==> src/rtl/score_bcd_scan.sv <==
// Score display driver: converts a 16-bit score to packed BCD with a serial
// double-dabble FSM and multiplexes the five digits onto one 7-segment output.
module score_bcd_scan #(
    parameter logic [15:0] SCAN_DIV   = 16'd50000,
    parameter int unsigned BLANK_LEAD = 1
) (
    input  logic        clk,
    input  logic        reset,
    input  logic [15:0] score,
    output logic [19:0] bcd,
    output logic        bcd_valid,
    output logic [4:0]  digit_sel,
    output logic [6:0]  seg
);

    typedef enum logic [1:0] {IDLE, CONVERT, DONE} state_t;

    state_t      state_q, state_d;
    logic [15:0] last_q, last_d;
    logic [15:0] shift_q, shift_d;
    logic [19:0] work_q, work_d;
    logic [3:0]  iter_q, iter_d;
    logic [19:0] bcd_q, bcd_d;
    logic        valid_q, valid_d;
    logic [15:0] presc_q, presc_d;
    logic [2:0]  idx_q, idx_d;
    logic [19:0] adj;
    logic [19:0] upper;
    logic [3:0]  nib;
    logic        blank;

    always_ff @(posedge clk or negedge reset) begin
        if (!reset) begin
            state_q <= IDLE;
            last_q  <= '0;
            shift_q <= '0;
            work_q  <= '0;
            iter_q  <= '0;
            bcd_q   <= '0;
            valid_q <= 1'b0;
            presc_q <= '0;
            idx_q   <= '0;
        end else begin
            state_q <= state_d;
            last_q  <= last_d;
            shift_q <= shift_d;
            work_q  <= work_d;
            iter_q  <= iter_d;
            bcd_q   <= bcd_d;
            valid_q <= valid_d;
            presc_q <= presc_d;
            idx_q   <= idx_d;
        end
    end

    // Converter: one double-dabble step per edge, 16 steps per score.
    always_comb begin
        state_d = state_q;
        last_d  = last_q;
        shift_d = shift_q;
        work_d  = work_q;
        iter_d  = iter_q;
        bcd_d   = bcd_q;
        valid_d = 1'b0;
        adj     = work_q;
        for (int i = 0; i < 5; i++) begin
            if (work_q[4*i +: 4] >= 4'd5) adj[4*i +: 4] = work_q[4*i +: 4] + 4'd3;
        end
        case (state_q)
            IDLE: begin
                if (score != last_q) begin
                    shift_d = score;
                    last_d  = score;
                    work_d  = '0;
                    iter_d  = '0;
                    state_d = CONVERT;
                end
            end
            CONVERT: begin
                work_d  = {adj[18:0], shift_q[15]};
                shift_d = {shift_q[14:0], 1'b0};
                iter_d  = iter_q + 4'd1;
                if (iter_q == 4'd15) state_d = DONE;
            end
            DONE: begin
                bcd_d   = work_q;
                valid_d = 1'b1;
                state_d = IDLE;
            end
            default: state_d = IDLE;
        endcase
    end

    // Scan runs off the registered bcd only, never the work register.
    always_comb begin
        presc_d = presc_q + 16'd1;
        idx_d   = idx_q;
        if (presc_q == SCAN_DIV - 16'd1) begin
            presc_d = '0;
            idx_d   = (idx_q == 3'd4) ? 3'd0 : idx_q + 3'd1;
        end
    end

    always_comb begin
        upper = bcd_q >> {idx_q, 2'b00};
        nib   = upper[3:0];
        blank = (BLANK_LEAD != 0) && (idx_q != 3'd0) && (upper == 20'd0);
        case (nib)
            4'd0:    seg = 7'h3F;
            4'd1:    seg = 7'h06;
            4'd2:    seg = 7'h5B;
            4'd3:    seg = 7'h4F;
            4'd4:    seg = 7'h66;
            4'd5:    seg = 7'h6D;
            4'd6:    seg = 7'h7D;
            4'd7:    seg = 7'h07;
            4'd8:    seg = 7'h7F;
            4'd9:    seg = 7'h6F;
            default: seg = 7'h00;
        endcase
        if (blank) seg = 7'h00;
        digit_sel = 5'b00001 << idx_q;
    end

    assign bcd       = bcd_q;
    assign bcd_valid = valid_q;

endmodule

==> config.mk <==
export PLATFORM = asap7
export DESIGN_NAME = score_bcd_scan
export DESIGN_NICKNAME = d
export VERILOG_FILES = /design/src/rtl/score_bcd_scan.sv
export SDC_FILE = /design/constraint.sdc
export NUM_CORES = 1
export LEC_CHECK = 0
export BUFFER_PORTS_ARGS = -buffer_cell BUFx2_ASAP7_75t_R
export CORE_MARGIN = 1
export CORE_UTILIZATION = 50
export CORNER = BC
export CTS_CLUSTER_SIZE = 25
export DETAILED_ROUTE_END_ITERATION = 16
export PLACE_DENSITY = 0.7
export SYNTH_ARGS = -nofsm -noshare
export SYNTH_HDL_FRONTEND = slang
export SYNTH_SLANG_ARGS = --single-unit
==> constraint.sdc <==
# times in ps, capacitances in fF
create_clock -name clk -period 670 [get_ports clk]
set_input_delay 134 -clock clk [delete_from_list [all_inputs] [get_ports clk]]
set_output_delay 134 -clock clk [all_outputs]
set_load 5 [all_outputs]
Word-level counts from Yosys, hierarchy flattened
Memory sizes are Yosys's and may differ from the RTL's.
Index checks and enable logic that the tools add are counted.
- flip-flop bits (word level): 98
- memory bits (read-only): 112
- input port bits: 18
- output and inout port bits: 33
- word-level logic and storage cells: 59
- memories: 1
- memory list (name ; depth ; width ; rd ports ; clocked after Yosys merged registers in ; wr ports ; line ; RTL):
    (name not given) ; 16 ; 7 ; 1 ; 0 ; 0 ; 108 ; case (nib)
- $add $sub $neg: 8
- magnitude comparators: 5
- equality and inequality tests: 8
- shift-type cells: 2
- mux-type cells: 18
- reduce and logical (&&, ||, !) cells: 8
- operators by type and width (cell ; count):
    20-bit case mux with 2 select lines ; 1
    16-bit 2-to-1 mux ; 2
    16-bit case mux with 2 select lines ; 1
    4-bit by 3-bit >= comparator with 1-bit output, second input constant ; 5
    20-bit logical NOT ; 1
    20-bit 2-to-1 mux ; 1
    4-bit 2-to-1 mux ; 5
    20-bit by 5-bit >> shifter with 20-bit output ; 1
    16-bit by 1-bit adder with 16-bit output, second input constant ; 1
    4-bit by 2-bit adder with 4-bit output, second input constant ; 4
    16-bit equality test, second input constant ; 1
    16-bit inequality test ; 1
    4-bit case mux with 2 select lines ; 1
    7-bit 2-to-1 mux ; 1
    3-bit 2-to-1 mux ; 2
    2-bit AND reduction ; 3
    1-bit by 3-bit left shift with 5-bit output, first input constant ; 1
    4-bit by 1-bit adder with 4-bit output, second input constant ; 1
    4-bit equality test, second input constant ; 1
    2-bit 2-to-1 mux ; 2
    2-bit inequality test, second input constant ; 2
    2-bit case mux with 2 select lines ; 1
    3-bit by 1-bit adder with 3-bit output, second input constant ; 1
    3-bit by 2-bit adder with 3-bit output, second input constant ; 1
    other kinds (8) ; 8

Depth between registers and ports, before layout
Gate-level depths: netlist (run 1).
- depth after elaboration: 4
- depth in mapped cells: 9
- mapped depth without buffers: 7

Least setup slack after synthesis (run 1)
OpenSTA, ideal clock, no wires.
- path kind: register to output
- from: register idx_q[0]
- to: output port seg[3]
- arrival time: 238.3 ps
- data required time: 536.0 ps
- slack: 297.7 ps
- stages on the path, launching flop included: 9
- buffers on the path: 1
- path through: DFFASRHQNx1 > INVx3 > AND2x2 > OA211x2 > AO21x1 > BUFx3 > OR2x2 > OR5x1 > OA211x2
- cells in the longest elaborated chain, start to end: 4
- elaborated cells on any way between the ends: 6
- those cells by class: 1 x shift; 1 x mux; 3 x reduce/logical; 1 x memory
- RTL lines (what ; line ; RTL):
    from (decl) ; 26 ; logic [2:0] idx_q, idx_d;
    from (signal assigned) ; 52 ; idx_q <= idx_d;
    parallel branches: the longest is 3 deep, another holds memory read 16 x 7 bit ; - ;
    7-bit 2-to-1 mux * ; 121 ; if (blank) seg = 7'h00;
    to (decl) ; 13 ; output logic [6:0] seg
Every way passes the cells marked *.

Final worst setup path (run 1)
- from: register idx_q[1]
- to: output port seg[3]
The elaborated chain is that of the path after synthesis.

==> results of run 1 <==
==> path summary, 6_finish.rpt <==
path                            start    endpoint  cells past startpoint
setup / recovery             idx_q[1]      seg[3]                      8
hold / removal             shift_q[7]  shift_q[7]                      1
setup reg to reg           last_q[13]   work_q[7]                      6
hold reg to reg            shift_q[7]  shift_q[7]                      1
max in group asynchronous       reset    idx_q[2]                      2
min in group asynchronous       reset      bcd[9]                      1
==> layout make-up <==
type	count	area (µm²)
fillers	834	67.2
repair buffers	52	3.82
clock inverters	1	0.0875
multi-input cells	356	37.1
clock buffers	14	1.60
flip-flops and latches	98	37.1
tie cells	98	4.29
well taps	92	2.68
inverters	53	2.41
==> flip-flops by register name, summed over array words and instances, names as in the netlist <==
register	count
bcd_valid	1
iter_q	4
work_q	20
shift_q	16
bcd	20
state_q	2
last_q	16
presc_q	16
idx_q	3
==> through the flow <==
step | power, mW | hold WS, ps
after floorplan | 0.960 | 36.4
after global placement | 1.03 | 37.4
after detailed placement | 1.04 | 38.1
after CTS | 1.17 | 38.2
after global routing | 1.21 | 39.5
final | 1.16 | 38.4
==> per-layer routing <==
metal | up-vias | GRT usage, % | share of wire (%)
M7 | - | 0 | 0
M6 | 0 | 0 | 0
M5 | 0 | 2.79 | 3.2
M4 | 47 | 1.81 | 8.2
M3 | 280 | 16.3 | 49
M2 | 3064 | 20.8 | 39
M1 | 2011 | - | -
==> power breakdown <==
group / switching, mW / internal [mW] / total, mW
registers: 0.0919 / 0.322 / 0.414
clock network: 0.0701 / 0.0588 / 0.129
logic: 0.312 / 0.309 / 0.622
total: 0.474 / 0.690 / 1.16
==> kinds of logic (layout without fill, tap and decap cells) <==
| kind of cell | Yosys count | in the layout | share of synthesized area (%) |
|---|---|---|---|
| other | 1 | 98 | 0.0550 |
| xor gates and xnor gates | 27 | 27 | 5.44 |
| AOI/OAI and AO/OA | 161 | 161 | 22.2 |
| and+or+nand+nor | 168 | 168 | 18.9 |
| buffers and inverters | 89 | 120 | 6.65 |
| DFF | 98 | 98 | 46.7 |
==> synth_stat cells (all sizes together) <==
cell | count | area (µm²)
DFFASRHQN | 98 | 37.1
NAND2 | 63 | 5.51
AO32 | 12 | 1.40
OA211 | 26 | 3.03
INV | 53 | 2.41
AO21 | 32 | 2.81
AOI22 | 2 | 0.292
AND2 | 21 | 1.90
AND3 | 22 | 1.92
OAI21 | 12 | 1.40
AOI21 | 16 | 1.87
OAI22 | 8 | 1.17
AND5 | 3 | 0.350
OR5 | 1 | 0.117
XNOR2 | 8 | 1.28
OA21 | 48 | 4.90
BUF | 36 | 2.89
AOI221 | 1 | 0.204
AO221 | 2 | 0.292
AO22 | 1 | 0.131
TIEHI | 1 | 0.0437
OA222 | 1 | 0.175
AND4 | 9 | 0.919
OR2 | 10 | 0.875
NOR2 | 9 | 0.787
OR4 | 4 | 0.423
OR3 | 26 | 2.27
XOR2 | 19 | 3.05
==> critical path, delay by kind of cell (launching register included) <==
family          cells  cell delay (ps)
flops               1               75
buf+inv             2               42
simple gates        3               84
compound gates      3              101
==> summary.md, run 1 <==
| Metric | Value |
|---|---|
| CP dominant cell by count | OA211x2 |
| Hold bufs inserted after CTS | 0 |
| Post-synth cell types | 34 |
| Fin Setup TNS | 0 ps |
| Worst Setup End Kind | primary output |
| HPWL after DPL | 1.05 mm |
| Placer Congestion | 0.575 |
| Area after DPL | 87.4 µm² |
| Total wire length | 1.44 mm |
| Hold Path Class | reg -> reg |
| Slew margin rel. | 33.2% |
| Global Route Usage Sum | 8.49% |
| Post-synthesis area per instance | 0.146 µm² |
| Slew @ Worst Pin | 214 ps |
| Tmin final | 487 ps |
| Clock slew at reported path FFs | 20 ps |
| Mean number of vias per cell | 7.07 |
| Synth Instances | 544 |
| Post-CTS Setup Inserts | 0 |
| Antenna Cells | 0 |
| DRC viols | 0 |
| CTS root buf | BUFx4 |
| Post-DRT Antenna Nets | 0 |
| Crit path max fanout | 12 |
| Final net count | 686 |
| Post-route core utilization | 57.0% |
| Maximum VDD drop | 0.00272 V |
| Maximum clock insertion buffer count | 2 |
| Cts repair resizes | 0 |
| Slew Limit Fails | 0 |
| Final Cell Area | 89.1 µm² |
| R2R Setup Slk | 364 ps |
| Critical path data arrival time | 353 ps |
| DR WL M3 | 714 µm |
| Total grt overflow | 0 |
| PwrDens | 13100 nW/µm² |
| Flops & latches, synth | 98 |
| Vias | 5402 |
| Io pins | 51 |
| Core Footprint | 156 µm² |
| Critical-path cell list | INVx3 > AND2x4 > OA211x2 > AO221x1 > OR2x2 > OR5x1 > OA211x2 > BUFx2 |
| Dpl cells | 749 |
| Area of the die | 214 µm² |
| Vias in the first global route | 4758 |
| DRT Pass-1 Iters | 3 |
| Leakage | 42.6 nW |
| Number of buffers created by CTS | 9 |
| Setup crit start kind | flip-flop |
| Global-route wire length before repair | 2.34 mm |
| Initial core utilization | 50.9% |
| M4 WL | 118 µm |
| Final setup margin | 183 ps |
| Largest net degree at the start of global routing | 55 |
| WS Path Type | reg -> out |
| Die width | 14.6 µm |
| Clock sink total | 98 |
| Share of cells above drive strength 1 | 30.5% |
| Synth Cell Area | 79.6 µm² |
| DIE HEIGHT | 14.6 µm |
| Initial DRC count | 105 |
| Commonest non-fill, non-tap cells in the layout | 98 x DFFASRHQNx1, 98 x TIEHIx1, 63 x NAND2x1 |
| Synthesis-to-layout area growth | 12.0% |
| I/O Buffers | 50 |
| Crit-path slowest cell | DFFASRHQNx1 |
| Status | complete, no violations |
| CTS tree | built |
| Max stage delay on crit path | 75 ps |
| Per-cell routed wire length | 1.89 µm |
| Clock Latency Late Sink | 49 ps |
| Final period util | 72.7% |
| DP Worst Slack | 239 ps |
| H-tree depth | 3 |
| Final hold violations | 0 |
| Final setup fails | 0 |
| Unrepaired setup endpoints after global routing | no |
| Non-Filler Instances | 764 |
| M2 wire length | 564 µm |
| Sequential-to-total area share from yosys stat | 46.7% |
| Max Freq | 2050 MHz |
| CP Data Required Time | 536 ps |
| Warnings from Yosys | 1 |
| Maxcap violations | 0 |
| Clock Skews | 3.69 ps |
| Row cnt | 46 |
Note: power is estimated with default switching activity, not from simulation.
==> inputs of run 2 (changes only) <==
==> constraint.sdc (replaced) <==
# times in ps, capacitances in fF
create_clock -name clk -period 490 [get_ports clk]
set_input_delay 98 -clock clk [delete_from_list [all_inputs] [get_ports clk]]
set_output_delay 98 -clock clk [all_outputs]
set_load 5 [all_outputs]
==> run 2 against run 1 <==
  * Routed wire length unchanged
  * Critical path depth unchanged
  * Register-to-register slack worse by 180 ps
  * Via count up 0.33%
  * Cell count up 0.52%
  * Core utilization up 0.18 points
  * Highest routed layer unchanged
  * Die area unchanged
  * Critical endpoint unchanged
  * Hold slack worse by 0.096 ps
  * Sequential power up 36%
  * Sequential share of layout area down 0.13 points
  * Largest power group unchanged
  * Worst setup slack worse by 150 ps
  * Clock-buffer cell count down 4
==> summary.md, run 2 (same netlist as run 1, synthesis figures left out) <==
| Metric | Value |
|---|---|
| Seq. cell area | 37.1 µm² |
| Post-CTS Setup Inserts | 0 |
| Max stage delay on crit path | 76 ps |
| Hold Path Class | reg -> reg |
| Slew margin rel. | 26.6% |
| Unrepaired setup endpoints after global routing | no |
| Critical-path cell list | INVx3 > AND2x4 > OA211x2 > AO221x1 > OR2x2 > OR5x1 > OA211x2 > BUFx2 |
| Final net count | 689 |
| CP dominant cell by count | OA211x2 |
| Combinational group share of total power | 53.9% |
| Slew @ Worst Pin | 235 ps |
| Final period util | 92.5% |
| Clock sink total | 98 |
| Tmin final | 453 ps |
| Area of the die | 214 µm² |
| Setup crit start kind | flip-flop |
| Crit. Startpoint | idx_q[1] |
| Final setup margin | 36.8 ps |
| Core Footprint | 156 µm² |
| I/O Buffers | 50 |
| Mean number of vias per cell | 7.06 |
| R2R Setup Slk | 188 ps |
| CP delay by family, top | compound AO/OA/AOI/OAI gates |
| Clock Latency Late Sink | 51 ps |
| Register-to-Register Path Depth | 6 |
| M2 wire length | 564 µm |
| Switch share | 41.5% |
| Antenna Cells | 0 |
| Multi-input logic area | 37.1 µm² |
| Max Freq | 2210 MHz |
| Final setup fails | 0 |
| H-tree depth | 3 |
| Synthesis-to-layout area growth | 12.4% |
| Global Route Usage Sum | 8.39% |
| Initial DRC count | 185 |
| Share of cells above drive strength 1 | 30.9% |
| Die width | 14.6 µm |
| HPWL after DPL | 1.05 mm |
| Vias in the first global route | 4772 |
| Total power | 1.60 mW |
| CTS root buf | BUFx4 |
| Fin Setup TNS | 0 ps |
| Reg-to-Reg Start | last_q[13] |
| Clock slew at reported path FFs | 24 ps |
| Commonest non-fill, non-tap cells in the layout | 98 x DFFASRHQNx1, 98 x TIEHIx1, 63 x NAND2x1 |
| Maxcap violations | 0 |
| Per-cell routed wire length | 1.88 µm |
| M4 WL | 134 µm |
| Clock Power Share | 11.0% |
| Vias | 5420 |
| Slew Limit Fails | 0 |
| Maximum VDD drop | 0.00286 V |
| Row cnt | 46 |
| Io pins | 51 |
| Number of buffers created by CTS | 9 |
| Crit path max fanout | 12 |
| Final Cell Area | 89.4 µm² |
| DRC viols | 0 |
| Initial core utilization | 50.9% |
| Cts repair resizes | 0 |
| Area after DPL | 87.7 µm² |
| WS Path Type | reg -> out |
| Worst hold stages | 1 |
| Critical path data arrival time | 355 ps |
| Filler instances | 846 |
| Final hold violations | 0 |
| Total grt overflow | 0 |
| Global-route wire length before repair | 2.32 mm |
| DIE HEIGHT | 14.6 µm |
| CTS tree | built |
| WP depth | 8 |
| Hold_sp | shift_q[0] |
| Hold bufs inserted after CTS | 0 |
| Crit path buffers/inverters | 2 |
| Placer Congestion | 0.571 |
| Flop pwr share | 35.1% |
| Maximum clock insertion buffer count | 2 |
| Status | complete, no violations |
| NetSw | 0.664 mW |
| DR WL M3 | 702 µm |
| Crit-path slowest cell | DFFASRHQNx1 |
| Largest net degree at the start of global routing | 55 |
| PwrDens | 17900 nW/µm² |
| CP Data Required Time | 392 ps |
| Worst Setup End Kind | primary output |
| Leakage | 43.0 nW |
| Total wire length | 1.44 mm |
| Post-DRT Antenna Nets | 0 |
| DP Worst Slack | 94.5 ps |
| DRT Pass-1 Iters | 4 |
| Internal power | 0.935 mW |
| Clock Skews | 4.83 ps |
[run 2: cell count changes in the layout (fill, tap and decap cells not counted), sizes merged]
| cell | delta |
|---|---|
| BUF | -1 |
| INV | +5 |
[run 2: worst reg2reg max path: stages, from the launching register on]
cell and delay, ps:
DFFASRHQNx1 57, XOR2x2 30, AND5x1 30, AND5x1 31, AO21x1 68, BUFx3 55
OA21x2 21
[run 2: final cells by class]
type	instances	area share [%]
Multi-Input combinational cell	356	41.5
Tie cell	98	4.80
Tap cell	92	3.00
Inverter	53	2.69
Clock buffer	10	1.29
Timing Repair Buffer	55	4.57
Sequential cell	98	41.6
Clock inverter	6	0.620
[run 2: path summary, 6_finish.rpt]
check                              to
setup reg to reg           last_q[10]
max in group asynchronous  presc_q[2]
hold / removal             shift_q[0]
min in group asynchronous      bcd[9]
setup / recovery               seg[3]
hold reg to reg            shift_q[0]
[run 2: power by group through the flow]
stage	combinational (mW)	clock [mW]	sequential [mW]
final	0.861	0.176	0.561
after global routing	0.896	0.188	0.570
after CTS	0.862	0.179	0.561
after detailed placement	0.859	0	0.570
after global placement	0.849	0	0.566
after floorplan	0.777	0	0.535
[run 2: per-stage QoR]
step	util, %	instances	hold slack [ps]
floorplan	-	641	36.4
global placement	56.1	752	37.6
detailed placement	56.1	752	38.0
CTS	57.2	768	38.1
global route	57.2	768	39.6
finish	57.2	768	38.3
[run 2: routing by layer]
metal  vias up  global-route usage, %  part of all wire, %
M7           -                      0                    0
M4          49                   1.76                  9.3
M6           0                      0                    0
M1        2018                      -                    -
M2        3029                   20.9                   39
M3         324                   15.9                   49
M5           0                   2.73                  2.9
==> inputs of run 3 (changes only) <==
==> constraint.sdc (replaced) <==
# times in ps, capacitances in fF
create_clock -name clk -period 490 [get_ports clk]
set_input_delay 73.5 -clock clk [delete_from_list [all_inputs] [get_ports clk]]
set_output_delay 73.5 -clock clk [all_outputs]
set_load 5 [all_outputs]
==> run 3 against run 2 <==
  * Global-route usage is 0.13 points higher
  * Clock power is 8% higher
  * Combinational power is 0.8% lower
  * Sequential cell count stayed put
  * Clock skew is 1.1 ps lower
  * Largest power group unchanged
  * Sequential power hardly changed
  * Maximum frequency is 5.5% higher
==> summary.md, run 3 (same netlist as run 1, synthesis figures left out) <==
| Metric | Value |
|---|---|
| Setup crit start kind | flip-flop |
| Global-route wire length before repair | 2.36 mm |
| CP Data Required Time | 417 ps |
| Row cnt | 46 |
| Final net count | 689 |
| Core Footprint | 156 µm² |
| HPWL after DPL | 1.06 mm |
| Hold_sp | shift_q[11] |
| Clock Skews | 3.73 ps |
| Final period util | 87.7% |
| Total wire length | 1.45 mm |
| Tmin final | 430 ps |
| Filler instances | 833 |
| Critical-path cell list | INVx3 > AND2x4 > OA211x2 > AO221x1 > OR2x2 > OR5x1 > OA211x2 > BUFx2 |
| Total power | 1.61 mW |
| DIE HEIGHT | 14.6 µm |
| Register-to-Register Path Depth | 6 |
| Number of buffers created by CTS | 9 |
| Io pins | 51 |
| Initial DRC count | 174 |
| CP dominant cell by count | OA211x2 |
| Slew @ Worst Pin | 207 ps |
| DRT Pass-1 Iters | 4 |
| Slew Limit Fails | 0 |
| Die width | 14.6 µm |
| Vias in the first global route | 4875 |
| Post-CTS Setup Inserts | 0 |
| Area of the die | 214 µm² |
| Status | complete, no violations |
| Cts repair resizes | 0 |
| M2 wire length | 548 µm |
| Worst hold stages | 1 |
| Crit. Startpoint | idx_q[1] |
| DR WL M3 | 738 µm |
| PwrDens | 17900 nW/µm² |
| CP delay by family, top | compound AO/OA/AOI/OAI gates |
| Crit-path slowest cell | DFFASRHQNx1 |
| Hold Path Class | reg -> reg |
| Unrepaired setup endpoints after global routing | no |
| Crit path buffers/inverters | 2 |
| Synthesis-to-layout area growth | 12.7% |
| Clock slew at reported path FFs | 21 ps |
| Initial core utilization | 50.9% |
| Critical path data arrival time | 356 ps |
| Crit path max fanout | 12 |
| Maximum VDD drop | 0.00348 V |
| Reg-to-Reg Start | state_q[0] |
| Final hold violations | 0 |
| H-tree depth | 3 |
| WS Path Type | reg -> out |
| Largest net degree at the start of global routing | 56 |
| Max Freq | 2330 MHz |
| Slew margin rel. | 35.3% |
| WP depth | 8 |
| Maxcap violations | 0 |
| Global Route Usage Sum | 8.52% |
| Maximum clock insertion buffer count | 2 |
| Share of cells above drive strength 1 | 30.9% |
| CTS root buf | BUFx4 |
| Post-route core utilization | 57.4% |
| Clock Latency Late Sink | 49 ps |
| Clock sink total | 98 |
| CTS tree | built |
| Commonest non-fill, non-tap cells in the layout | 98 x DFFASRHQNx1, 98 x TIEHIx1, 63 x NAND2x1 |
| Total grt overflow | 0 |
| Fin Setup TNS | 0 ps |
| Antenna Cells | 0 |
| Leakage | 43.3 nW |
| Final setup fails | 0 |
| Max stage delay on crit path | 75 ps |
| DRC viols | 0 |
| Mean number of vias per cell | 7.13 |
| Per-cell routed wire length | 1.89 µm |
| Worst Setup End Kind | primary output |
| Vias | 5473 |
| Placer Congestion | 0.583 |
| Hold bufs inserted after CTS | 0 |
| M4 WL | 118 µm |
| I/O Buffers | 50 |
| Post-DRT Antenna Nets | 0 |
-- run 3: changes by cell type in the layout (fill, tap and decap cells not counted) --
cell	before	now
INVx3	5	3
BUFx8	0	3
INVx4	0	1
INVx5	4	1
BUFx2	50	51
BUFx3	5	4
BUFx6f	0	1
-- run 3: through the flow --
step / cell area (µm²) / cells / worst slack (ps) / hold slack [ps]
floorplan: 83.8 / 641 / 178 / 36.4
global placement: 87.7 / 752 / 124 / 37.6
detailed placement: 87.7 / 752 / 118 / 38.3
CTS: 89.7 / 768 / 61.9 / 38.5
global route: 89.7 / 768 / 49.0 / 36.2
finish: 89.7 / 768 / 60.4 / 38.6
-- run 3: worst paths after layout --
check | end | slack (ps)
hold reg to reg | shift_q[11] | 39
setup / recovery | seg[3] | 60
hold / removal | shift_q[11] | 39
setup reg to reg | shift_q[14] | 194
min in group asynchronous | bcd[9] | 51
max in group asynchronous | bcd[0] | 329
-- run 3: cell type report --
cell class | instances | area, µm² | area share [%]
flip-flops and latches | 98 | 37.1 | 41.4
multi-input cells | 356 | 37.1 | 41.3
tie cells | 98 | 4.29 | 4.78
repair buffers | 55 | 4.14 | 4.62
well taps | 92 | 2.68 | 2.99
inverters | 53 | 2.41 | 2.68
clock buffers | 14 | 1.75 | 1.95
clock inverters | 2 | 0.190 | 0.211
-- run 3: worst reg2reg max path, stage by stage, from the launching register on --
cell         delay (ps)
DFFASRHQNx1          55
INVx1                41
NAND2x1              87
BUFx3                51
NAND2x1              10
OA211x2              27
AOI21x1              10
-- run 3: power breakdown --
| part | leakage [nW] | internal (mW) | switching [mW] | total, mW |
|---|---|---|---|---|
| clock network | 1.56 | 0.0906 | 0.0997 | 0.190 |
| registers | 11.1 | 0.440 | 0.123 | 0.563 |
| logic | 30.6 | 0.423 | 0.431 | 0.854 |
-- run 3: layer usage --
metal / track usage [%] / part of all wire, % / vias to the layer above
M1: - / - / 2018
M2: 20.3 / 38 / 3119
M3: 16.9 / 51 / 286
M4: 1.81 / 8.1 / 50
M5: 2.69 / 3.0 / 0
M6: 0 / 0 / 0
M7: 0 / 0 / -
